This design was run with modified .lib files in place of the original ASAP7 PDK's. Gate delays, capacitances and power were changed (see the excerpt below), so these are not the results of the original ASAP7. The PDK's .lef, .gds and wire RC files are unchanged.

[src/rtl/bw_pkg.sv]
// Shared definitions for the Baugh-Wooley multiplier slice: sequencer
// state encoding, default operand width and the correction constant that
// the adder array adds to the weighted row sum.
package bw_pkg;

  localparam int unsigned BW_WIDTH = 8;

  typedef enum logic {
    IDLE = 1'b0,
    EMIT = 1'b1
  } state_e;

  // 2^width + 2^(2*width-1), returned at full 64-bit width; callers slice
  // it down to 2*width bits.
  function automatic logic [63:0] bw_corr(input int unsigned width);
    return (64'd1 << width) | (64'd1 << (2 * width - 1));
  endfunction

endpackage

[src/rtl/bw_pp_row.sv]
// One Baugh-Wooley partial-product row (combinational).
//   a_i    multiplicand A
//   b_i    multiplier B
//   idx_i  row index i
//   row_o  A & B[i] with the sign-term complements applied
module bw_pp_row #(
  parameter int unsigned WIDTH = 8,
  parameter int unsigned IDXW  = $clog2(WIDTH)
) (
  input  logic [WIDTH-1:0] a_i,
  input  logic [WIDTH-1:0] b_i,
  input  logic [IDXW-1:0]  idx_i,
  output logic [WIDTH-1:0] row_o
);

  localparam logic [IDXW-1:0]  LAST = IDXW'(WIDTH - 1);
  localparam logic [WIDTH-1:0] MSB  = {1'b1, {(WIDTH-1){1'b0}}};

  logic [WIDTH-1:0] ands;

  // Ordinary rows complement only the A[N-1] term; the sign row (B[N-1])
  // complements every term except A[N-1]&B[N-1].
  always_comb begin
    ands  = a_i & {WIDTH{b_i[idx_i]}};
    row_o = ands ^ ((idx_i == LAST) ? ~MSB : MSB);
  end

endmodule

[src/rtl/bw_pp_sequencer.sv]
// Sequential Baugh-Wooley partial-product front end. Accepts one signed
// operand pair, then emits WIDTH rows (index ascending) one per handshake.
//   clk_in, rst_n_in          clock, async active-low reset
//   a_in, b_in, in_valid_in,  operand pair handshake (in_ready_out)
//   row_out, row_idx_out,     current row, its weight index and last flag,
//   row_last_out              forced to 0 while row_valid_out is low
//   row_valid_out, row_ready_in  row handshake
//   corr_out                  constant correction 2^W + 2^(2W-1)
module bw_pp_sequencer
  import bw_pkg::*;
#(
  parameter  int unsigned WIDTH = BW_WIDTH,
  localparam int unsigned IDXW  = $clog2(WIDTH)
) (
  input  logic               clk_in,
  input  logic               rst_n_in,
  input  logic [WIDTH-1:0]   a_in,
  input  logic [WIDTH-1:0]   b_in,
  input  logic               in_valid_in,
  output logic               in_ready_out,
  output logic [WIDTH-1:0]   row_out,
  output logic [IDXW-1:0]    row_idx_out,
  output logic               row_last_out,
  output logic               row_valid_out,
  input  logic               row_ready_in,
  output logic [2*WIDTH-1:0] corr_out
);

  localparam logic [IDXW-1:0] LAST = IDXW'(WIDTH - 1);
  localparam logic [63:0]     CORR = bw_corr(WIDTH);

  state_e           state_q, state_d;
  logic [WIDTH-1:0] a_q, a_d;
  logic [WIDTH-1:0] b_q, b_d;
  logic [IDXW-1:0]  idx_q, idx_d;
  logic [WIDTH-1:0] row_w;
  logic             emit;

  bw_pp_row #(
    .WIDTH (WIDTH),
    .IDXW  (IDXW)
  ) u_row (
    .a_i   (a_q),
    .b_i   (b_q),
    .idx_i (idx_q),
    .row_o (row_w)
  );

  always_ff @(posedge clk_in or negedge rst_n_in) begin
    if (!rst_n_in) begin
      state_q <= IDLE;
      a_q     <= '0;
      b_q     <= '0;
      idx_q   <= '0;
    end else begin
      state_q <= state_d;
      a_q     <= a_d;
      b_q     <= b_d;
      idx_q   <= idx_d;
    end
  end

  always_comb begin
    state_d = state_q;
    a_d     = a_q;
    b_d     = b_q;
    idx_d   = idx_q;
    unique case (state_q)
      IDLE: begin
        if (in_valid_in) begin
          state_d = EMIT;
          a_d     = a_in;
          b_d     = b_in;
          idx_d   = '0;
        end
      end
      EMIT: begin
        if (row_ready_in) begin
          if (idx_q == LAST) begin
            state_d = IDLE;
            idx_d   = '0;
          end else begin
            idx_d = idx_q + IDXW'(1);
          end
        end
      end
      default: state_d = IDLE;
    endcase
  end

  // All outputs derive from registered state only.
  always_comb begin
    emit          = (state_q == EMIT);
    in_ready_out  = !emit;
    row_valid_out = emit;
    row_out       = emit ? row_w : '0;
    row_idx_out   = emit ? idx_q : '0;
    row_last_out  = emit && (idx_q == LAST);
  end

  assign corr_out = CORR[2*WIDTH-1:0];

endmodule

[config.mk]
export PLATFORM = asap7
export DESIGN_NAME = bw_pp_sequencer
export DESIGN_NICKNAME = d
export VERILOG_FILES = /design/src/rtl/bw_pkg.sv /design/src/rtl/bw_pp_row.sv /design/src/rtl/bw_pp_sequencer.sv
export SDC_FILE = /design/constraint.sdc
export NUM_CORES = 1
export LEC_CHECK = 0
export BUFFER_PORTS_ARGS = -buffer_cell BUFx2_ASAP7_75t_R
export CAP_MARGIN = 20
export CORE_MARGIN = 1
export CORE_UTILIZATION = 41
export CORNER = TC
export CTS_CLUSTER_SIZE = 25
export DETAILED_ROUTE_END_ITERATION = 8
export GPL_TIMING_DRIVEN = 0
export PLACE_DENSITY = 0.66
export SLEW_MARGIN = 10
export SYNTH_ARGS = -nofsm -noshare
export SYNTH_HDL_FRONTEND = slang
export SYNTH_SLANG_ARGS = --single-unit
export TC_NLDM_LIB_FILES = /design/modified/asap7sc7p5t_AO_RVT_TT_nldm_211120.lib /design/modified/asap7sc7p5t_INVBUF_RVT_TT_nldm_220122.lib /design/modified/asap7sc7p5t_OA_RVT_TT_nldm_211120.lib /design/modified/asap7sc7p5t_SIMPLE_RVT_TT_nldm_211120.lib /design/modified/asap7sc7p5t_SEQ_RVT_TT_nldm_220123.lib
[constraint.sdc]
# times in ps, capacitances in fF
create_clock -name clk_in -period 494 [get_ports clk_in]
set_clock_uncertainty 5 [all_clocks]
set_input_delay 24.7 -clock clk_in [delete_from_list [all_inputs] [get_ports clk_in]]
set_output_delay 24.7 -clock clk_in [all_outputs]
set_load 2 [all_outputs]
[asap7_excerpts/config.mk]
# From asap7/config.mk (excerpt)
# A value set with ?= is a default, which the design's own settings replace.
export DONT_USE_CELLS          = *x1p*_ASAP7* *xp*_ASAP7*
export DONT_USE_CELLS          += SDF* ICG*
export IO_PLACER_H             ?= M4
export IO_PLACER_V             ?= M5
export MIN_ROUTING_LAYER       ?= M2
export MIN_CLK_ROUTING_LAYER   ?= M4
export MAX_ROUTING_LAYER       ?= M7
[asap7_excerpts/tech.lef]
# From asap7/lef/asap7_tech_1x_201209.lef (excerpt)
LAYER M2
  TYPE ROUTING ;
  DIRECTION HORIZONTAL ;
  WIDTH 0.018 ;
  PITCH 0.045 0.036 ;
END M2
LAYER M3
  TYPE ROUTING ;
  DIRECTION VERTICAL ;
  PITCH 0.036 ;
  WIDTH 0.018 ;
END M3
LAYER M4
  TYPE ROUTING ;
  DIRECTION HORIZONTAL ;
  PITCH 0.048 ;
  WIDTH 0.024 ;
END M4
LAYER M5
  TYPE ROUTING ;
  DIRECTION VERTICAL ;
  PITCH 0.048 ;
  WIDTH 0.024 ;
END M5
LAYER M6
  TYPE ROUTING ;
  DIRECTION HORIZONTAL ;
  PITCH 0.064 ;
  WIDTH 0.032 ;
END M6
LAYER M7
  TYPE ROUTING ;
  DIRECTION VERTICAL ;
  PITCH 0.064 ;
  WIDTH 0.032 ;
  TYPE ROUTING ;
  DIRECTION VERTICAL ;
END M7
# From asap7/lef/asap7sc7p5t_28_R_1x_220121a.lef (excerpt)
SITE asap7sc7p5t
  CLASS CORE ;
  SIZE 0.054 BY 0.270 ;
END asap7sc7p5t
[asap7_excerpts/setRC.tcl]
# From asap7/setRC.tcl (excerpt)
# kohm/um and fF/um, for estimates until the routed wires are extracted.
set_layer_rc -layer M2 -resistance 4.62311E-02 -capacitance 1.84542E-01
set_layer_rc -layer M3 -resistance 3.63251E-02 -capacitance 1.53955E-01
set_layer_rc -layer M4 -resistance 2.03083E-02 -capacitance 1.89434E-01
set_layer_rc -layer M5 -resistance 1.93005E-02 -capacitance 1.71593E-01
set_layer_rc -layer M6 -resistance 1.18619E-02 -capacitance 1.76146E-01
set_layer_rc -layer M7 -resistance 1.25311E-02 -capacitance 1.47030E-01
set_wire_rc -signal -resistance 3.23151E-02 -capacitance 1.73323E-01
set_wire_rc -clock -resistance 5.13971E-02 -capacitance 1.44549E-01
[asap7_excerpts/modified/cells.lib]
/* Modified .lib (not the original ASAP7 values) */
/* An excerpt, not the whole library; the values are the modified ones that the flow read. Cells:
   for some kinds of gate, the type with the most instances after synthesis of run 1. Some cells of
   the worst setup path after synthesis of run 1 are included. Some of that path's arcs have their
   delay table, with only the index points near the path's slews and loads. Further tables are
   examples, with their first few index points only. Units and nominal conditions, the same in each
   file, are given once. Other cells, attributes and tables are omitted. */
/* /design/modified/asap7sc7p5t_AO_RVT_TT_nldm_211120.lib (modified) */
library (asap7sc7p5t_AO_RVT_TT_nldm_211120) {
  delay_model : table_lookup;
  capacitive_load_unit (1,ff);
  leakage_power_unit : "1pW";
  time_unit : "1ps";
  voltage_unit : "1V";
  nom_voltage : 0.7;
  lu_table_template (delay_template_7x7_x1) {
    variable_1 : input_net_transition;
    variable_2 : total_output_net_capacitance;
  }
  power_lut_template (power_template_7x7_x1) {
    variable_1 : input_transition_time;
    variable_2 : total_output_net_capacitance;
  }
  cell (AO21x1_ASAP7_75t_R) {
    area : 0.08748;
    leakage_power () {
      value : 139.533;
    }
    pin (Y) {
      direction : output;
      function : "(A1 * A2) + (B)";
      timing () {
        related_pin : "A1";
        timing_sense : positive_unate;
        timing_type : combinational;
        cell_rise (delay_template_7x7_x1) {
          index_1 ("5, 10, 20");
          index_2 ("0.72, 1.44, 2.88");
          values ( \
            "16.8285, 20.1315, 26.1334", \
            "17.9467, 21.2481, 27.2445", \
            "20.0007, 23.3056, 29.3142" \
          );
        }
      }
      internal_power () {
        related_pin : "B";
        when : "(!A1 * !A2)";
        rise_power (power_template_7x7_x1) {
          index_1 ("5, 10");
          index_2 ("0.72, 1.44");
          values ( \
            "0.103093, 0.107229", \
            "0.0988502, 0.102752" \
          );
        }
      }
    }
    pin (A1) {
      direction : input;
      capacitance : 0.478181;
    }
    pin (A2) {
      direction : input;
      capacitance : 0.490217;
    }
    pin (B) {
      direction : input;
      capacitance : 0.490834;
    }
  }
}
/* /design/modified/asap7sc7p5t_INVBUF_RVT_TT_nldm_220122.lib (modified) */
library (asap7sc7p5t_INVBUF_RVT_TT_nldm_211120) {
  lu_table_template (delay_template_7x7_x1) {
    variable_1 : input_net_transition;
    variable_2 : total_output_net_capacitance;
  }
  cell (BUFx2_ASAP7_75t_R) {
    area : 0.0729;
    leakage_power () {
      value : 192.361;
    }
    pin (Y) {
      direction : output;
      function : "A";
    }
    pin (A) {
      direction : input;
      capacitance : 0.534279;
    }
  }
  cell (BUFx6f_ASAP7_75t_R) {
    area : 0.1458;
    pin (Y) {
      direction : output;
      function : "A";
      timing () {
        related_pin : "A";
        timing_sense : positive_unate;
        timing_type : combinational;
        cell_fall (delay_template_7x7_x1) {
          index_1 ("40, 80, 160");
          index_2 ("2.88, 5.76");
          values ( \
            "28.0919, 30.4904", \
            "36.6459, 39.2567", \
            "48.2235, 51.1459" \
          );
        }
      }
    }
    pin (A) {
      direction : input;
      capacitance : 1.20287;
    }
  }
  cell (INVx1_ASAP7_75t_R) {
    area : 0.04374;
    leakage_power () {
      value : 83.9004;
    }
    pin (Y) {
      direction : output;
      function : "!A";
      timing () {
        related_pin : "A";
        timing_sense : negative_unate;
        timing_type : combinational;
        cell_rise (delay_template_7x7_x1) {
          index_1 ("5, 10");
          index_2 ("0.72, 1.44");
          values ( \
            "6.14736, 8.75871", \
            "7.74243, 10.3382" \
          );
        }
      }
    }
    pin (A) {
      direction : input;
      capacitance : 0.477345;
    }
  }
}
/* /design/modified/asap7sc7p5t_OA_RVT_TT_nldm_211120.lib (modified) */
library (asap7sc7p5t_OA_RVT_TT_nldm_211120) {
  lu_table_template (delay_template_7x7_x1) {
    variable_1 : input_net_transition;
    variable_2 : total_output_net_capacitance;
  }
  cell (OA21x2_ASAP7_75t_R) {
    area : 0.10206;
    pin (Y) {
      direction : output;
      function : "(A1 * B) + (A2 * B)";
      timing () {
        related_pin : "A2";
        timing_sense : positive_unate;
        timing_type : combinational;
        cell_fall (delay_template_7x7_x1) {
          index_1 ("5, 10, 20");
          index_2 ("1.44, 2.88, 5.76");
          values ( \
            "26.1246, 29.9232, 36.2374", \
            "27.6241, 31.435, 37.7335", \
            "31.0897, 34.8993, 41.2138" \
          );
        }
      }
    }
    pin (A1) {
      direction : input;
      capacitance : 0.499216;
    }
    pin (A2) {
      direction : input;
      capacitance : 0.526402;
    }
    pin (B) {
      direction : input;
      capacitance : 0.515389;
    }
  }
  cell (OAI21x1_ASAP7_75t_R) {
    area : 0.11664;
    leakage_power () {
      value : 177.908;
    }
    pin (Y) {
      direction : output;
      function : "(!A1 * !A2) + (!B)";
    }
    pin (A1) {
      direction : input;
      capacitance : 1.00116;
    }
    pin (A2) {
      direction : input;
      capacitance : 0.857247;
    }
    pin (B) {
      direction : input;
      capacitance : 1.12562;
    }
  }
}
/* /design/modified/asap7sc7p5t_SIMPLE_RVT_TT_nldm_211120.lib (modified) */
library (asap7sc7p5t_SIMPLE_RVT_TT_nldm_211120) {
  lu_table_template (delay_template_7x7_x1) {
    variable_1 : input_net_transition;
    variable_2 : total_output_net_capacitance;
  }
  power_lut_template (power_template_7x7_x1) {
    variable_1 : input_transition_time;
    variable_2 : total_output_net_capacitance;
  }
  cell (AND3x1_ASAP7_75t_R) {
    area : 0.08748;
    leakage_power () {
      value : 177.338;
    }
    pin (Y) {
      direction : output;
      function : "(A * B * C)";
      internal_power () {
        related_pin : "C";
        rise_power (power_template_7x7_x1) {
          index_1 ("5, 10, 20");
          index_2 ("0.72, 1.44, 2.88");
          values ( \
            "0.114418, 0.119409, 0.124774", \
            "0.110656, 0.115418, 0.120815", \
            "0.105109, 0.10943, 0.11211" \
          );
        }
      }
    }
    pin (A) {
      direction : input;
      capacitance : 0.560267;
    }
    pin (B) {
      direction : input;
      capacitance : 0.525364;
    }
    pin (C) {
      direction : input;
      capacitance : 0.524675;
    }
  }
  cell (AND4x1_ASAP7_75t_R) {
    area : 0.10206;
    pin (Y) {
      direction : output;
      function : "(A * B * C * D)";
      timing () {
        related_pin : "C";
        timing_sense : positive_unate;
        timing_type : combinational;
        cell_fall (delay_template_7x7_x1) {
          index_1 ("20, 40");
          index_2 ("0.72, 1.44");
          values ( \
            "16.6381, 18.8042", \
            "21.1175, 23.3566" \
          );
        }
      }
    }
    pin (A) {
      direction : input;
      capacitance : 0.564889;
    }
    pin (B) {
      direction : input;
      capacitance : 0.524895;
    }
    pin (C) {
      direction : input;
      capacitance : 0.521839;
    }
    pin (D) {
      direction : input;
      capacitance : 0.53939;
    }
  }
  cell (NAND2x1_ASAP7_75t_R) {
    area : 0.08748;
    leakage_power () {
      value : 114.957;
    }
    pin (Y) {
      direction : output;
      function : "(!A) + (!B)";
      timing () {
        related_pin : "A";
        timing_sense : negative_unate;
        timing_type : combinational;
        cell_rise (delay_template_7x7_x1) {
          index_1 ("5, 10");
          index_2 ("0.72, 1.44");
          values ( \
            "10.1696, 13.0745", \
            "11.8506, 14.8509" \
          );
        }
      }
    }
    pin (A) {
      direction : input;
      capacitance : 1.03969;
    }
    pin (B) {
      direction : input;
      capacitance : 1.03985;
    }
  }
  cell (NOR2x1_ASAP7_75t_R) {
    area : 0.08748;
    leakage_power () {
      value : 82.8834;
    }
    pin (Y) {
      direction : output;
      function : "(!A * !B)";
      timing () {
        related_pin : "A";
        timing_sense : negative_unate;
        timing_type : combinational;
        cell_rise (delay_template_7x7_x1) {
          index_1 ("5, 10, 20");
          index_2 ("0.72, 1.44");
          values ( \
            "7.31197, 9.52236", \
            "8.49657, 10.7244", \
            "10.3774, 12.8564" \
          );
        }
      }
    }
    pin (A) {
      direction : input;
      capacitance : 0.771047;
    }
    pin (B) {
      direction : input;
      capacitance : 0.783229;
    }
  }
  cell (OR3x1_ASAP7_75t_R) {
    area : 0.08748;
    pin (Y) {
      direction : output;
      function : "(A) + (B) + (C)";
      timing () {
        related_pin : "B";
        timing_sense : positive_unate;
        timing_type : combinational;
        cell_fall (delay_template_7x7_x1) {
          index_1 ("20, 40");
          index_2 ("2.88, 5.76, 11.52");
          values ( \
            "30.7706, 38.5944, 53.1357", \
            "34.2458, 42.0951, 56.6289" \
          );
        }
      }
    }
    pin (A) {
      direction : input;
      capacitance : 0.526443;
    }
    pin (B) {
      direction : input;
      capacitance : 0.492225;
    }
    pin (C) {
      direction : input;
      capacitance : 0.49248;
    }
  }
  cell (OR4x2_ASAP7_75t_R) {
    area : 0.11664;
    leakage_power () {
      value : 136.207;
    }
    pin (Y) {
      direction : output;
      function : "(A) + (B) + (C) + (D)";
    }
    pin (A) {
      direction : input;
      capacitance : 0.528884;
    }
    pin (B) {
      direction : input;
      capacitance : 0.490904;
    }
    pin (C) {
      direction : input;
      capacitance : 0.488008;
    }
    pin (D) {
      direction : input;
      capacitance : 0.503507;
    }
  }
  cell (TIEHIx1_ASAP7_75t_R) {
    area : 0.04374;
    leakage_power () {
      value : 1.14865;
    }
    pin (H) {
      direction : output;
      function : "1";
    }
  }
  cell (XNOR2x2_ASAP7_75t_R) {
    area : 0.16038;
    leakage_power () {
      value : 250.729;
    }
    pin (Y) {
      direction : output;
      function : "(A * B) + (!A * !B)";
      timing () {
        related_pin : "A";
        timing_sense : positive_unate;
        timing_type : combinational;
        when : "B";
        cell_rise (delay_template_7x7_x1) {
          index_1 ("5, 10");
          index_2 ("1.44, 2.88, 5.76");
          values ( \
            "27.0364, 31.5991, 39.4349", \
            "28.4619, 33.024, 40.8613" \
          );
        }
      }
    }
    pin (A) {
      direction : input;
      capacitance : 1.04074;
    }
    pin (B) {
      direction : input;
      capacitance : 1.00617;
    }
  }
}
/* /design/modified/asap7sc7p5t_SEQ_RVT_TT_nldm_220123.lib (modified) */
library (asap7sc7p5t_SEQ_RVT_TT_nldm_220123) {
  lu_table_template (delay_template_7x7) {
    variable_1 : input_net_transition;
    variable_2 : total_output_net_capacitance;
  }
  power_lut_template (passive_power_template_7x1) {
    variable_1 : input_transition_time;
  }
  cell (DFFASRHQNx1_ASAP7_75t_R) {
    area : 0.37908;
    leakage_power () {
      value : 441.489;
    }
    pin (QN) {
      direction : output;
      function : "IQN";
      timing () {
        related_pin : "CLK";
        timing_sense : non_unate;
        timing_type : rising_edge;
        cell_fall (delay_template_7x7) {
          index_1 ("5, 10, 20");
          index_2 ("2.88, 5.76");
          values ( \
            "77.9707, 93.5485", \
            "79.9767, 95.5544", \
            "83.8752, 99.4557" \
          );
        }
      }
    }
    pin (CLK) {
      direction : input;
      capacitance : 0.384206;
      internal_power () {
        when : "(!D * !RESETN * !SETN * !QN)";
        rise_power (passive_power_template_7x1) {
          index_1 ("5, 10");
          values ( \
            "0.245653, 0.242979" \
          );
        }
      }
    }
    pin (D) {
      direction : input;
      capacitance : 0.466194;
    }
    pin (RESETN) {
      direction : input;
      capacitance : 0.614026;
    }
    pin (SETN) {
      direction : input;
      capacitance : 0.895944;
    }
    ff (IQN,IQNN) {
      clear : "!SETN";
      clocked_on : "CLK";
      next_state : "!D";
      preset : "!RESETN";
    }
  }
}
(results with the modified .lib)
# --- Use of the excerpt's cells after synthesis of run 1 ---
synth_cells_by_type:
  columns: ["cell", "count", "total_area_um2"]
  rows:
  - ["BUFx2", 21, 1.531]
  - ["DFFASRHQNx1", 20, 7.582]
  - ["AND3x1", 19, 1.662]
  - ["AO21x1", 19, 1.662]
  - ["INVx1", 18, 0.787]
  - ["OAI21x1", 8, 0.933]
  - ["OR4x2", 7, 0.816]
  - ["NOR2x1", 7, 0.612]
  - ["NAND2x1", 6, 0.525]
  - ["OA21x2", 4, 0.408]
  - ["OR3x1", 4, 0.350]
  - ["BUFx6f", 2, 0.292]
  - ["AND4x1", 2, 0.204]
  - ["XNOR2x2", 1, 0.160]
  - ["TIEHIx1", 1, 0.044]
  - ["types not in the excerpt (9)", 14, 1.822]
  - ["all cells", 153, 19.391]

# --- Cell delays on the worst setup path before layout of run 1 ---
# Ideal clock, no wire load.
synth_path_start:
  kind: "reg-to-output"
  launch_clk_at_ps: 0.0
synth_arcs:
  columns: ["cell", "pins", "edges", "input_transition_ps", "load_fF", "cell_delay_ps"]
  rows:
  - ["DFFASRHQNx1", "CLK->QN", "rise->fall", 0.0, 5.29, 89.0]
  - ["BUFx6f", "A->Y", "fall->fall", 62.0, 5.00, 34.6]
  - ["OA211x2", "A2->Y", "fall->fall", 12.8, 2.50, 40.3]
  - ["OR3x1", "B->Y", "fall->fall", 21.1, 4.10, 34.3]
  - ["AND4x1", "C->Y", "fall->fall", 26.5, 0.53, 17.5]
  - ["OA21x2", "A2->Y", "fall->fall", 6.3, 2.00, 28.0]
synth_capture:
  t_arrival_ps: 243.7
  required_ps: 464.3
  slack_ps: 220.6

(results with the modified .lib)
==> results of run 1 <==
worst reg2reg max path, stage by stage, from the launching register on:
cell and delay [ps]:
DFFASRHQNx1 103, BUFx6f 37, OR3x1 17, OR2x2 14, BUFx2 35, INVx2 14
AOI22x1 15, BUFx2 22
stage by stage:
step / util [%] / hold slack (ps) / setup slack (ps) / instance area, µm²
6_report: 57.52 / 2.388 / 129.6 / 26.42
5_1_grt: 57.52 / 0.7839 / 121.7 / 26.42
4_1_cts: 57.52 / 2.093 / 129.9 / 26.42
3_5_place_dp: 53.87 / 29.05 / 187.0 / 24.74
3_3_place_gp: 53.87 / 28.54 / 185.9 / 24.74
2_1_floorplan: - / -4.849 / 220.6 / 20.88
path summary, 6_finish.rpt:
check,startpoint,endpoint,slack (ps),cells past startpoint
min,in_valid_in,b_q[7]$_DFFE_PN0P_,2,3
max reg2reg,idx_q[1]$_DFFE_PN0P_,row_valid_out$_DFF_PN0_,219,7
max,idx_q[1]$_DFFE_PN0P_,row_out[7],130,6
min in group asynchronous,rst_n_in,b_q[3]$_DFFE_PN0P_,4,3
min reg2reg,b_q[7]$_DFFE_PN0P_,b_q[7]$_DFFE_PN0P_,68,2
max in group asynchronous,rst_n_in,a_q[2]$_DFFE_PN0P_,453,3
flip-flops by register name (all words and copies together) (netlist names):
name           cells
idx_q              3
b_q                8
a_q                8
row_valid_out      1
synth_stat cells, drive strengths merged (2+ instances only):
master and instances:
AND3 19, AND4 2, AO21 19, BUF 23
DFFASRHQN 20, INV 19, NAND2 6, NOR2 7
NOR3 2, OA21 4, OA211 4, OAI21 8
OR2 3, OR3 4, OR4 7
layer usage:
layer	wire length (µm)	vias up	GRT usage, %
M7	0	-	0
M6	0	0	0
M5	20	0	2.159
M4	39	31	2.220
M3	211	99	14.41
M2	153	852	14.71
M1	-	645	-
cell usage in the layout, fill, tap and decap left out:
cell	instances
XNOR2x2	1
TIELOx1	14
OR3x1	4
BUFx2	77
NAND2x1	6
NOR2x1	7
INVx1	18
AO21x1	19
AND4x1	2
OR2x4	1
AND2x2	1
NOR3x2	2
OA33x2	1
AOI22x1	1
BUFx6f	2
INVx2	1
OA21x2	4
DFFASRHQNx1	20
AND3x1	19
OA211x2	4
OAI21x1	8
TIEHIx1	22
OR4x2	7
OR2x2	2
power by group through the flow:
stage | logic (mW) | registers [mW] | clock network [mW]
3_3_place_gp | 0.213 | 0.0947 | 0
4_1_cts | 0.218 | 0.0931 | 0.0192
2_1_floorplan | 0.172 | 0.0925 | 0
5_1_grt | 0.228 | 0.0947 | 0.0201
6_report | 0.217 | 0.0930 | 0.0188
3_5_place_dp | 0.214 | 0.0946 | 0
cell type report:
type                            count  area, µm²
Tap cell                           50      1.458
Fill cell                         283      19.51
Timing Repair Buffer               53      3.864
Multi-Input combinational cell     89      9.054
Inverter                           19     0.8456
Clock buffer                        3     0.2187
Sequential cell                    20      7.582
Tie cell                           36      1.575
Buffer                             23      1.823
cell families (layout without fill, tap and decap cells):
| kind of cell | count (synthesis) | in the layout |
|---|---|---|
| compound gates | 37 | 37 |
| xor+xnor | 1 | 1 |
| buf+inv | 42 | 98 |
| flops | 20 | 20 |
| other cells | 2 | 36 |
| simple gates | 51 | 51 |
repair_timing:
item,in CTS,in global routing
setup buffers,0,0
hold buffers,20,0
endpoints found under the hold margin,37,0
==> summary.txt, run 1 <==
Clock tree
  – CTS Root Cell: BUFx2
  – Post-CTS Resized: 0
  – Clock latency on the worst-skew pair: between 40 and 50 ps
  – Clock transition at path regs: 30 ps
  – H-tree depth: 1
  – Clock sink count: 20
  – Clock Path Buffers: 2
  – CTS tree: done
  – Total CTS buffers: 3

Worst setup path
  – Worst-path fanout max: 10
  – Worst EP required: ~460 ps
  – CP endpoint kind: primary output
  – Max incr delay on CP: 104 ps
  – Crit path launch type: register
  – CP Buf/Inv Count: 2
  – Worst path cell trace: BUFx6f > OA211x2 > OR3x1 > AND4x1 > OA21x2 > BUFx2
  – Worst path top cell family by delay: flip-flops
  – Slowest CP cell: DFFASRHQNx1
  – Data arrival, critical path: around 330 ps
  – Crit Path Category: reg2out

Logic synthesis
  – Seq cells post-synth: 20
  – Synth warn: 1
  – Distinct cells, synth: 24
  – Adder-cell share of the synthesized area: 0%
  – Yosys top cell by area: DFFASRHQNx1
  – Synth top area share: around 39%
  – Simple-gate share of the synthesized area: a little over a quarter
  – Main flop type after synthesis: DFFASRHQNx1
  – Netlist Area Pre-Place: a little under 20 µm²
  – Avg Synthesized Cell Area: approximately 0.13 µm²
  – XOR/XNOR share of the synthesized area: 0.8271%
  – Ranking of synthesized cells by area: DFFASRHQNx1 39%, AND3x1 8.6%, AO21x1 8.6%
  – Seq/Total Area, Yosys: approximately two fifths
  – Post-synthesis cell count: ~150
  – Largest family of logic cells by synthesized area: simple AND/OR/NAND/NOR gates
  – Ys async rst share: 100.0%
  – Complex-gate fraction of the synthesized area: around a fifth

Drt
  – Vias/cell: 5.553
  – # DRC: 0
  – Final wirelength: approximately 420 µm
  – Router iterations before antenna repair: 3
  – Routed Antenna Nets: 0
  – Via count: between 1500 and 2000
  – WL/cell: between 1 and 1.5 µm
  – Drt first-iter violations: 29

Power
  – Total Power: about 0.33 mW
  – Power Density: between 10000 and 15000 nW/µm²
  – Pint: 0.1954 mW
  – Net Sw Power: around 0.13 mW
  – Seq pwr share: approximately 28%
  – Logic pwr share: between 60% and 70%
  – Pleak: 26.74 nW
  – Sw frac: 40.56%
  – Clk network pwr share: about 5.7%
  – Peak VDD IR: 2.290 mV

STA
  – Slew @ Worst Pin: slightly above 80 ps
  – Final Critical Period: 364.4 ps
  – Setup violators final: 0
  – Slew HR: between 70% and 80%
  – RSZ-0062 raised after global routing: false
  – Peak Freq: between 2000 and 3000 MHz
  – Final Hold Viols: 0
  – Slew Viols, Final: 0
  – TNS Setup: 0 ps
  – Final worst path period share: about 74%

Layout
  – Nets: 265
  – Final cell count without fillers: between 200 and 300
  – Antenna cells: 0
  – Share of post-route cells with drive strength above 1: between 40% and 50%
  – Area grow syn2layout: 36.24%

Hold path
  – Worst hold path type: in2reg

Placed design
  – Port Buffers: 33
  – Dpl hpwl: approximately 310 µm
  – Placed cells: 270
  – Gpl congestion: a little over 0.5

GRT
  – First-pass GRT wire length: slightly above 700 µm
  – Grt total ovfl: 0
  – Tot GR Track Use: roughly 6.9%
  – Largest net degree at the start of global routing: 21
  – Number of global-route vias before repair: 1625

Floorplan
  – CORE AREA: roughly 46 µm²
  – Initial core utilization: 42.22%
  – IO Count: 50
  – Die Wd: slightly below 9 µm
  – Chip height: 8.877 µm
  – Row count: 25
  – Area of the die: between 70 and 80 µm²

Job
  – Max cap viols: 0

Outcome
  – Status: finished clean
No activity file was read; power rests on OpenSTA's default activity.
==> run 2: changes to the inputs <==
==> constraint.sdc (replaced) <==
# times in ps, capacitances in fF
create_clock -name clk_in -period 360 [get_ports clk_in]
set_clock_uncertainty 5 [all_clocks]
set_input_delay 18 -clock clk_in [delete_from_list [all_inputs] [get_ports clk_in]]
set_output_delay 18 -clock clk_in [all_outputs]
set_load 2 [all_outputs]
(results with the modified .lib)
==> run 2 against run 1 <==
- sequential share of layout area shrank 0.79 points
- non-clock buffer count grew 10
- count of clock-buffer cells in the layout is the same
- worst setup slack lost 110 ps
- largest power group unchanged
- largest cell class unchanged
- core utilization grew 1.6 points
- critical endpoint unchanged
- first-iteration DRC count grew 52%
- via count grew 5.7%
- sequential cell count is the same
- wire length grew 2.4%
==> summary.txt, run 2 (synthesized netlist as in run 1, its figures left out) <==
Outcome
  – Status: finished clean

Floorplan
  – Row count: 25 (unchanged)
  – Initial core utilization: 42.22% (unchanged)
  – IO Count: 50 (unchanged)
  – Area of the die: 78.80 µm² (unchanged)
  – CORE AREA: 45.93 µm² (unchanged)
  – Chip height: 8.877 µm (unchanged)
  – Die Wd: 8.877 µm (unchanged)

Drt
  – Routed Antenna Nets: 0 (unchanged)
  – WL/cell: 1.432 µm (-1.0%)
  – Vias/cell: 5.677 (+2.2%)
  – Via count: 1720 (+5.7%)
  – Drt first-iter violations: 44 (+52%)
  – Final wirelength: 434 µm (+2.4%)
  – M2 wire length: 149 µm (-2.6%)
  – Router iterations before antenna repair: 3 (unchanged)
  – # DRC: 0 (unchanged)
  – Routed wl M3: 220 µm (+4.3%)
  – Routed wl M4: 44 µm (+13%)

GRT
  – First-pass GRT wire length: 727 µm (+2.8%)
  – Grt total ovfl: 0 (unchanged)
  – Number of global-route vias before repair: 1707 (+5.0%)
  – Largest net degree at the start of global routing: 21 (unchanged)
  – Tot GR Track Use: 7.097% (+0.19 points)

Layout
  – Most common cell after layout, fill and taps aside: BUFx2
  – Design Area, Final: 27.16 µm² (+2.8%)
  – Nets: 275 (+3.8%)
  – Antenna cells: 0 (unchanged)
  – Final core occ: 59.14% (+1.6 points)
  – Share of post-route cells with drive strength above 1: 44.66% (+2.3 points)
  – Biggest regs: a_q: 8 flops, b_q: 8 flops, idx_q: 3 flops
  – Commonest non-fill, non-tap cells in the layout: 86 x BUFx2, 22 x TIEHIx1, 20 x DFFASRHQNx1
  – Final cell count without fillers: 303 (+3.4%)
  – Area grow syn2layout: 40.08%

Hold path
  – Worst hold path type: in2reg
  – Hold path endpoint: b_q[6]$_DFFE_PN0P_
  – WHS Path Cells: 4 (+1)
  – Hold_sp: b_in[6]

STA
  – Slew Viols, Final: 0 (unchanged)
  – Slew HR: 74.75% (+0.33 points)
  – WHS: 5.407 ps (+3.020 ps)
  – Slew @ Worst Pin: 80.80 ps (-1.043 ps)
  – Final Critical Period: 340.8 ps
  – RSZ-0062 raised after global routing: false
  – Setup violators final: 0 (unchanged)
  – Final Hold Viols: 0 (unchanged)
  – TNS Setup: 0 ps (unchanged)
  – Final worst-path setup slack: 19.16 ps (-110.4 ps)
  – Final worst path period share: approximately 95%
  – Peak Freq: approximately 2900 MHz

Worst setup path
  – R2R setup slack: 102 ps (-116 ps)
  – Worst path cell trace: BUFx3 > BUFx6f > OA211x2 > OR3x1 > AND4x1 > OA21x2 > BUFx2
  – Worst EP required: 337 ps (-127 ps)
  – Crit path launch type: register
  – Worst path top cell family by delay: buffers and inverters
  – Worst-path fanout max: 10 (unchanged)
  – Max incr delay on CP: 70 ps (-34 ps)
  – CP Buf/Inv Count: 3 (+1)
  – Worst r2r dst: row_valid_out$_DFF_PN0_
  – Worst r2r path cells: 8 (+1)
  – Slowest CP cell: DFFASRHQNx1
  – Crit Path Category: reg2out
  – Data arrival, critical path: 318 ps (-17 ps)
  – Worst r2r src: idx_q[1]$_DFFE_PN0P_
  – CP endpoint kind: primary output

Clock tree
  – CTS Root Cell: BUFx2
  – CTS tree: done
  – Clock Path Buffers: 2 (unchanged)
  – Post-CTS Resized: 0 (unchanged)
  – Clock transition at path regs: 31 ps (about the same)
  – H-tree depth: 1 (unchanged)
  – Clock sink count: 20 (unchanged)
  – Clock latency on the worst-skew pair: 45 ps (about the same)
  – Total CTS buffers: 3 (unchanged)

Power
  – Peak VDD IR: 3.316 mV (+45%)
  – Power Density: 16880 nW/µm² (+36%)
  – Total Power: 0.4584 mW (+39%)
  – Pleak: 27.93 nW (+4.5%)

Placed design
  – Gpl congestion: 0.5114 (unchanged)
  – Pre-CTS setup slack: 59.74 ps (-127.3 ps)
  – Placed Area: 24.74 µm² (unchanged)
  – Port Buffers: 33 (unchanged)
  – Placed cells: 270 (unchanged)
  – Dpl hpwl: 310.6 µm (unchanged)

Job
  – Max cap viols: 0 (unchanged)
run 2: changes by cell type in the layout (fill, tap and decap cells not counted):
cell,before,now
BUFx3,0,1
BUFx2,77,86
run 2: final cells by class:
type,count,area (µm²)
sequential,20,7.582
tap,50,1.458
clock buffer,3,0.2187
timing repair buffer,63,4.607
multi-input combinational,89,9.054
buffer,23,1.823
tie,36,1.575
inverter,19,0.8456
fill,286,18.76
run 2: what timing repair did:
item	CTS	global route
setup buffers	0	1
endpoints found under the setup margin	0	1
hold endpoints to repair	39	0
hold buffers	29	0
run 2: power breakdown:
| group | total [mW] | switching, mW | internal [mW] |
|---|---|---|---|
| logic | 0.308 | 0.148 | 0.160 |
| clock network | 0.0262 | 0.0176 | 0.00855 |
| registers | 0.124 | 0.0201 | 0.104 |
| total | 0.458 | 0.186 | 0.273 |
run 2: worst max path at each step:
stage                               startpoint  slack [ps]  depth (start not counted)    endpoint
after floorplan           idx_q[1]$_DFFE_PN0P_          93                          5  row_out[7]
after global placement    idx_q[1]$_DFFE_PN0P_          59                          6  row_out[7]
after detailed placement  idx_q[1]$_DFFE_PN0P_          60                          6  row_out[7]
after CTS                 idx_q[1]$_DFFE_PN0P_           3                          6  row_out[7]
after global routing      idx_q[1]$_DFFE_PN0P_          12                          7  row_out[7]
final                     idx_q[1]$_DFFE_PN0P_          19                          7  row_out[7]
run 2: layer usage:
metal / vias up / GRT usage, % / part of all wire, %
M4: 31 / 2.220 / 10
M5: 0 / 2.159 / 4.6
M3: 117 / 15.22 / 51
M1: 665 / - / -
M6: 0 / 0 / 0
M2: 907 / 14.71 / 34
M7: - / 0 / 0
run 2: worst min-delay path: stages:
cell and delay [ps]:
BUFx2 15, BUFx2 18, AND3x1 12, AO21x1 16
==> run 3: changes to the inputs <==
--- a/config.mk
+++ b/config.mk
@@ -8,12 +8,12 @@
 export BUFFER_PORTS_ARGS = -buffer_cell BUFx2_ASAP7_75t_R
 export CAP_MARGIN = 20
 export CORE_MARGIN = 1
-export CORE_UTILIZATION = 41
+export CORE_UTILIZATION = 51
 export CORNER = TC
 export CTS_CLUSTER_SIZE = 25
 export DETAILED_ROUTE_END_ITERATION = 8
 export GPL_TIMING_DRIVEN = 0
-export PLACE_DENSITY = 0.66
+export PLACE_DENSITY = 0.8
 export SLEW_MARGIN = 10
 export SYNTH_ARGS = -nofsm -noshare
 export SYNTH_HDL_FRONTEND = slang
(results with the modified .lib)
==> run 3 against run 2 <==
- worst setup slack lost 5.2 ps
- core utilization grew 16 points
- sequential power is essentially flat
- sequential share of layout area shrank 0.19 points
- global-route usage grew 0.62 points
- critical endpoint unchanged
==> summary.txt, run 3 (synthesized netlist as in run 1, its figures left out) <==
Outcome
  – Status: finished clean

Drt
  – # DRC: 0 (unchanged)
  – Router iterations before antenna repair: 2 (-1)
  – Drt first-iter violations: 31 (-30%)
  – Final wirelength: 409 µm (-5.8%)
  – Via count: 1679 (-2.4%)
  – WL/cell: 1.354 µm (-5.4%)
  – Routed Antenna Nets: 0 (unchanged)
  – Vias/cell: 5.560 (-2.1%)

Placed design
  – Port Buffers: 33 (unchanged)
  – Dpl hpwl: 306.9 µm (-1.2%)
  – Gpl congestion: 0.5085 (-0.57%)
  – Placed Area: 24.57 µm² (-0.71%)

STA
  – Final worst path period share: 96.13% (+1.5 points)
  – TNS Setup: 0 ps (unchanged)
  – RSZ-0062 raised after global routing: false
  – Peak Freq: 2890 MHz (-1.5%)
  – Final Hold Viols: 0 (unchanged)
  – Slew @ Worst Pin: 82.30 ps (+1.496 ps)
  – Final Critical Period: 346.1 ps (+5.231 ps)
  – Slew Viols, Final: 0 (unchanged)
  – Slew HR: 74.28% (-0.47 points)
  – Setup violators final: 0 (unchanged)

Layout
  – Antenna cells: 0 (unchanged)
  – Commonest non-fill, non-tap cells in the layout: 90 x BUFx2, 22 x TIEHIx1, 20 x DFFASRHQNx1
  – Design Area, Final: 27.35 µm² (+0.70%)
  – Biggest regs: a_q: 8 flops, b_q: 8 flops, idx_q: 3 flops
  – Nets: 279 (+1.5%)
  – Area grow syn2layout: 41.06%
  – Most common cell after layout, fill and taps aside: BUFx2
  – Share of post-route cells with drive strength above 1: 45.74% (+1.1 points)

GRT
  – First-pass GRT wire length: 670 µm (-7.8%)
  – Number of global-route vias before repair: 1649 (-3.4%)
  – Grt total ovfl: 0 (unchanged)
  – Tot GR Track Use: 7.712% (+0.62 points)
  – Largest net degree at the start of global routing: 21 (unchanged)

Clock tree
  – Clock Path Buffers: 2 (unchanged)
  – Post-CTS Resized: 0 (unchanged)
  – Clock sink count: 20 (unchanged)
  – Total CTS buffers: 3 (unchanged)
  – Clock latency on the worst-skew pair: 48 ps (+3 ps)
  – Clock transition at path regs: 35 ps (+3 ps)
  – CTS tree: done
  – CTS Root Cell: BUFx2
  – H-tree depth: 1 (unchanged)

Power
  – Power Density: 16820 nW/µm² (-0.32%)
  – Peak VDD IR: 4.737 mV (+43%)
  – Pleak: 28.44 nW (+1.8%)

Job
  – Max cap viols: 0 (unchanged)

Floorplan
  – Die Wd: 8.166 µm (-8.0%)
  – Row count: 22 (-12%)
  – IO Count: 50 (unchanged)
  – Initial core utilization: 53.50% (+11 points)
  – CORE AREA: 36.25 µm² (-21%)
  – Area of the die: 66.68 µm² (-15%)
  – Chip height: 8.166 µm (-8.0%)

Worst setup path
  – Worst-path fanout max: 8 (-2)
  – Data arrival, critical path: 323 ps (+5 ps)
  – R2R setup slack: 116 ps (+14 ps)
  – Crit path launch type: register
  – CP endpoint kind: primary output
  – Crit Path Category: reg2out
  – Worst EP required: 337 ps (about the same)
  – Worst r2r path cells: 7 (-1)

Hold path
  – Worst hold path type: in2reg
  – WHS Path Cells: 4 (unchanged)
-- run 3: cell types whose count changed in the layout (fill, tap and decap cells not counted) --
cell,previous run,this run
BUFx2,86,90
INVx3,0,1
-- run 3: area by class of cell --
class,count,area (µm²)
clock buffers,3,0.2187
fillers,214,8.894
multi-input cells,89,9.054
flip-flops and latches,20,7.582
well taps,44,1.283
inverters,19,0.8456
tie cells,36,1.575
plain buffers,23,1.823
clock inverters,1,0.07290
repair buffers,67,4.899
-- run 3: final timing paths --
| path | from | endpoint |
|---|---|---|
| max in group asynchronous | rst_n_in | idx_q[2]$_DFFE_PN0P_ |
| min in group asynchronous | rst_n_in | idx_q[1]$_DFFE_PN0P_ |
| max reg2reg | idx_q[1]$_DFFE_PN0P_ | row_valid_out$_DFF_PN0_ |
| min reg2reg | b_q[3]$_DFFE_PN0P_ | b_q[3]$_DFFE_PN0P_ |
| min | b_in[3] | b_q[3]$_DFFE_PN0P_ |
| max | idx_q[1]$_DFFE_PN0P_ | row_out[7] |
-- run 3: routing by layer --
metal | track usage (%) | wire, µm | up-vias
M5 | 3.899 | 28 | 0
M6 | 0 | 0 | 0
M1 | - | - | 674
M2 | 14.59 | 132 | 861
M4 | 2.601 | 39 | 31
M3 | 16.64 | 210 | 113
M7 | 0 | 0 | -
-- run 3: repair_timing --
| action | in CTS | in global routing |
|---|---|---|
| setup buffers | 0 | 1 |
| hold endpoints to repair | 39 | 4 |
| endpoints found under the setup margin | 0 | 8 |
| hold buffers | 29 | 4 |
-- run 3: worst max-delay path: stages (launching register included) --
cell	delay, ps
DFFASRHQNx1	82
BUFx3	33
NAND2x1	13
OA211x2	36
NOR3x2	18
OA33x2	42
OA21x2	27
BUFx2	22
-- run 3: stage by stage --
stage	total power, mW	util (%)	std cells	hold slack [ps]	setup WS [ps]
detailed placement	0.4226	67.78	264	22.16	62.36
floorplan	0.3626	-	187	-11.55	93.34
global route	0.4780	75.46	302	0.5035	5.448
finish	0.4601	75.46	302	3.010	13.93
CTS	0.4579	74.42	297	2.093	1.008
global placement	0.4175	67.78	264	21.31	63.59
-- run 3: power breakdown --
part           leakage [nW]  internal, mW  switching (mW)
Clock                 0.414       0.00935          0.0194
Sequential             5.28         0.104          0.0209
Combinational          22.7         0.161           0.146
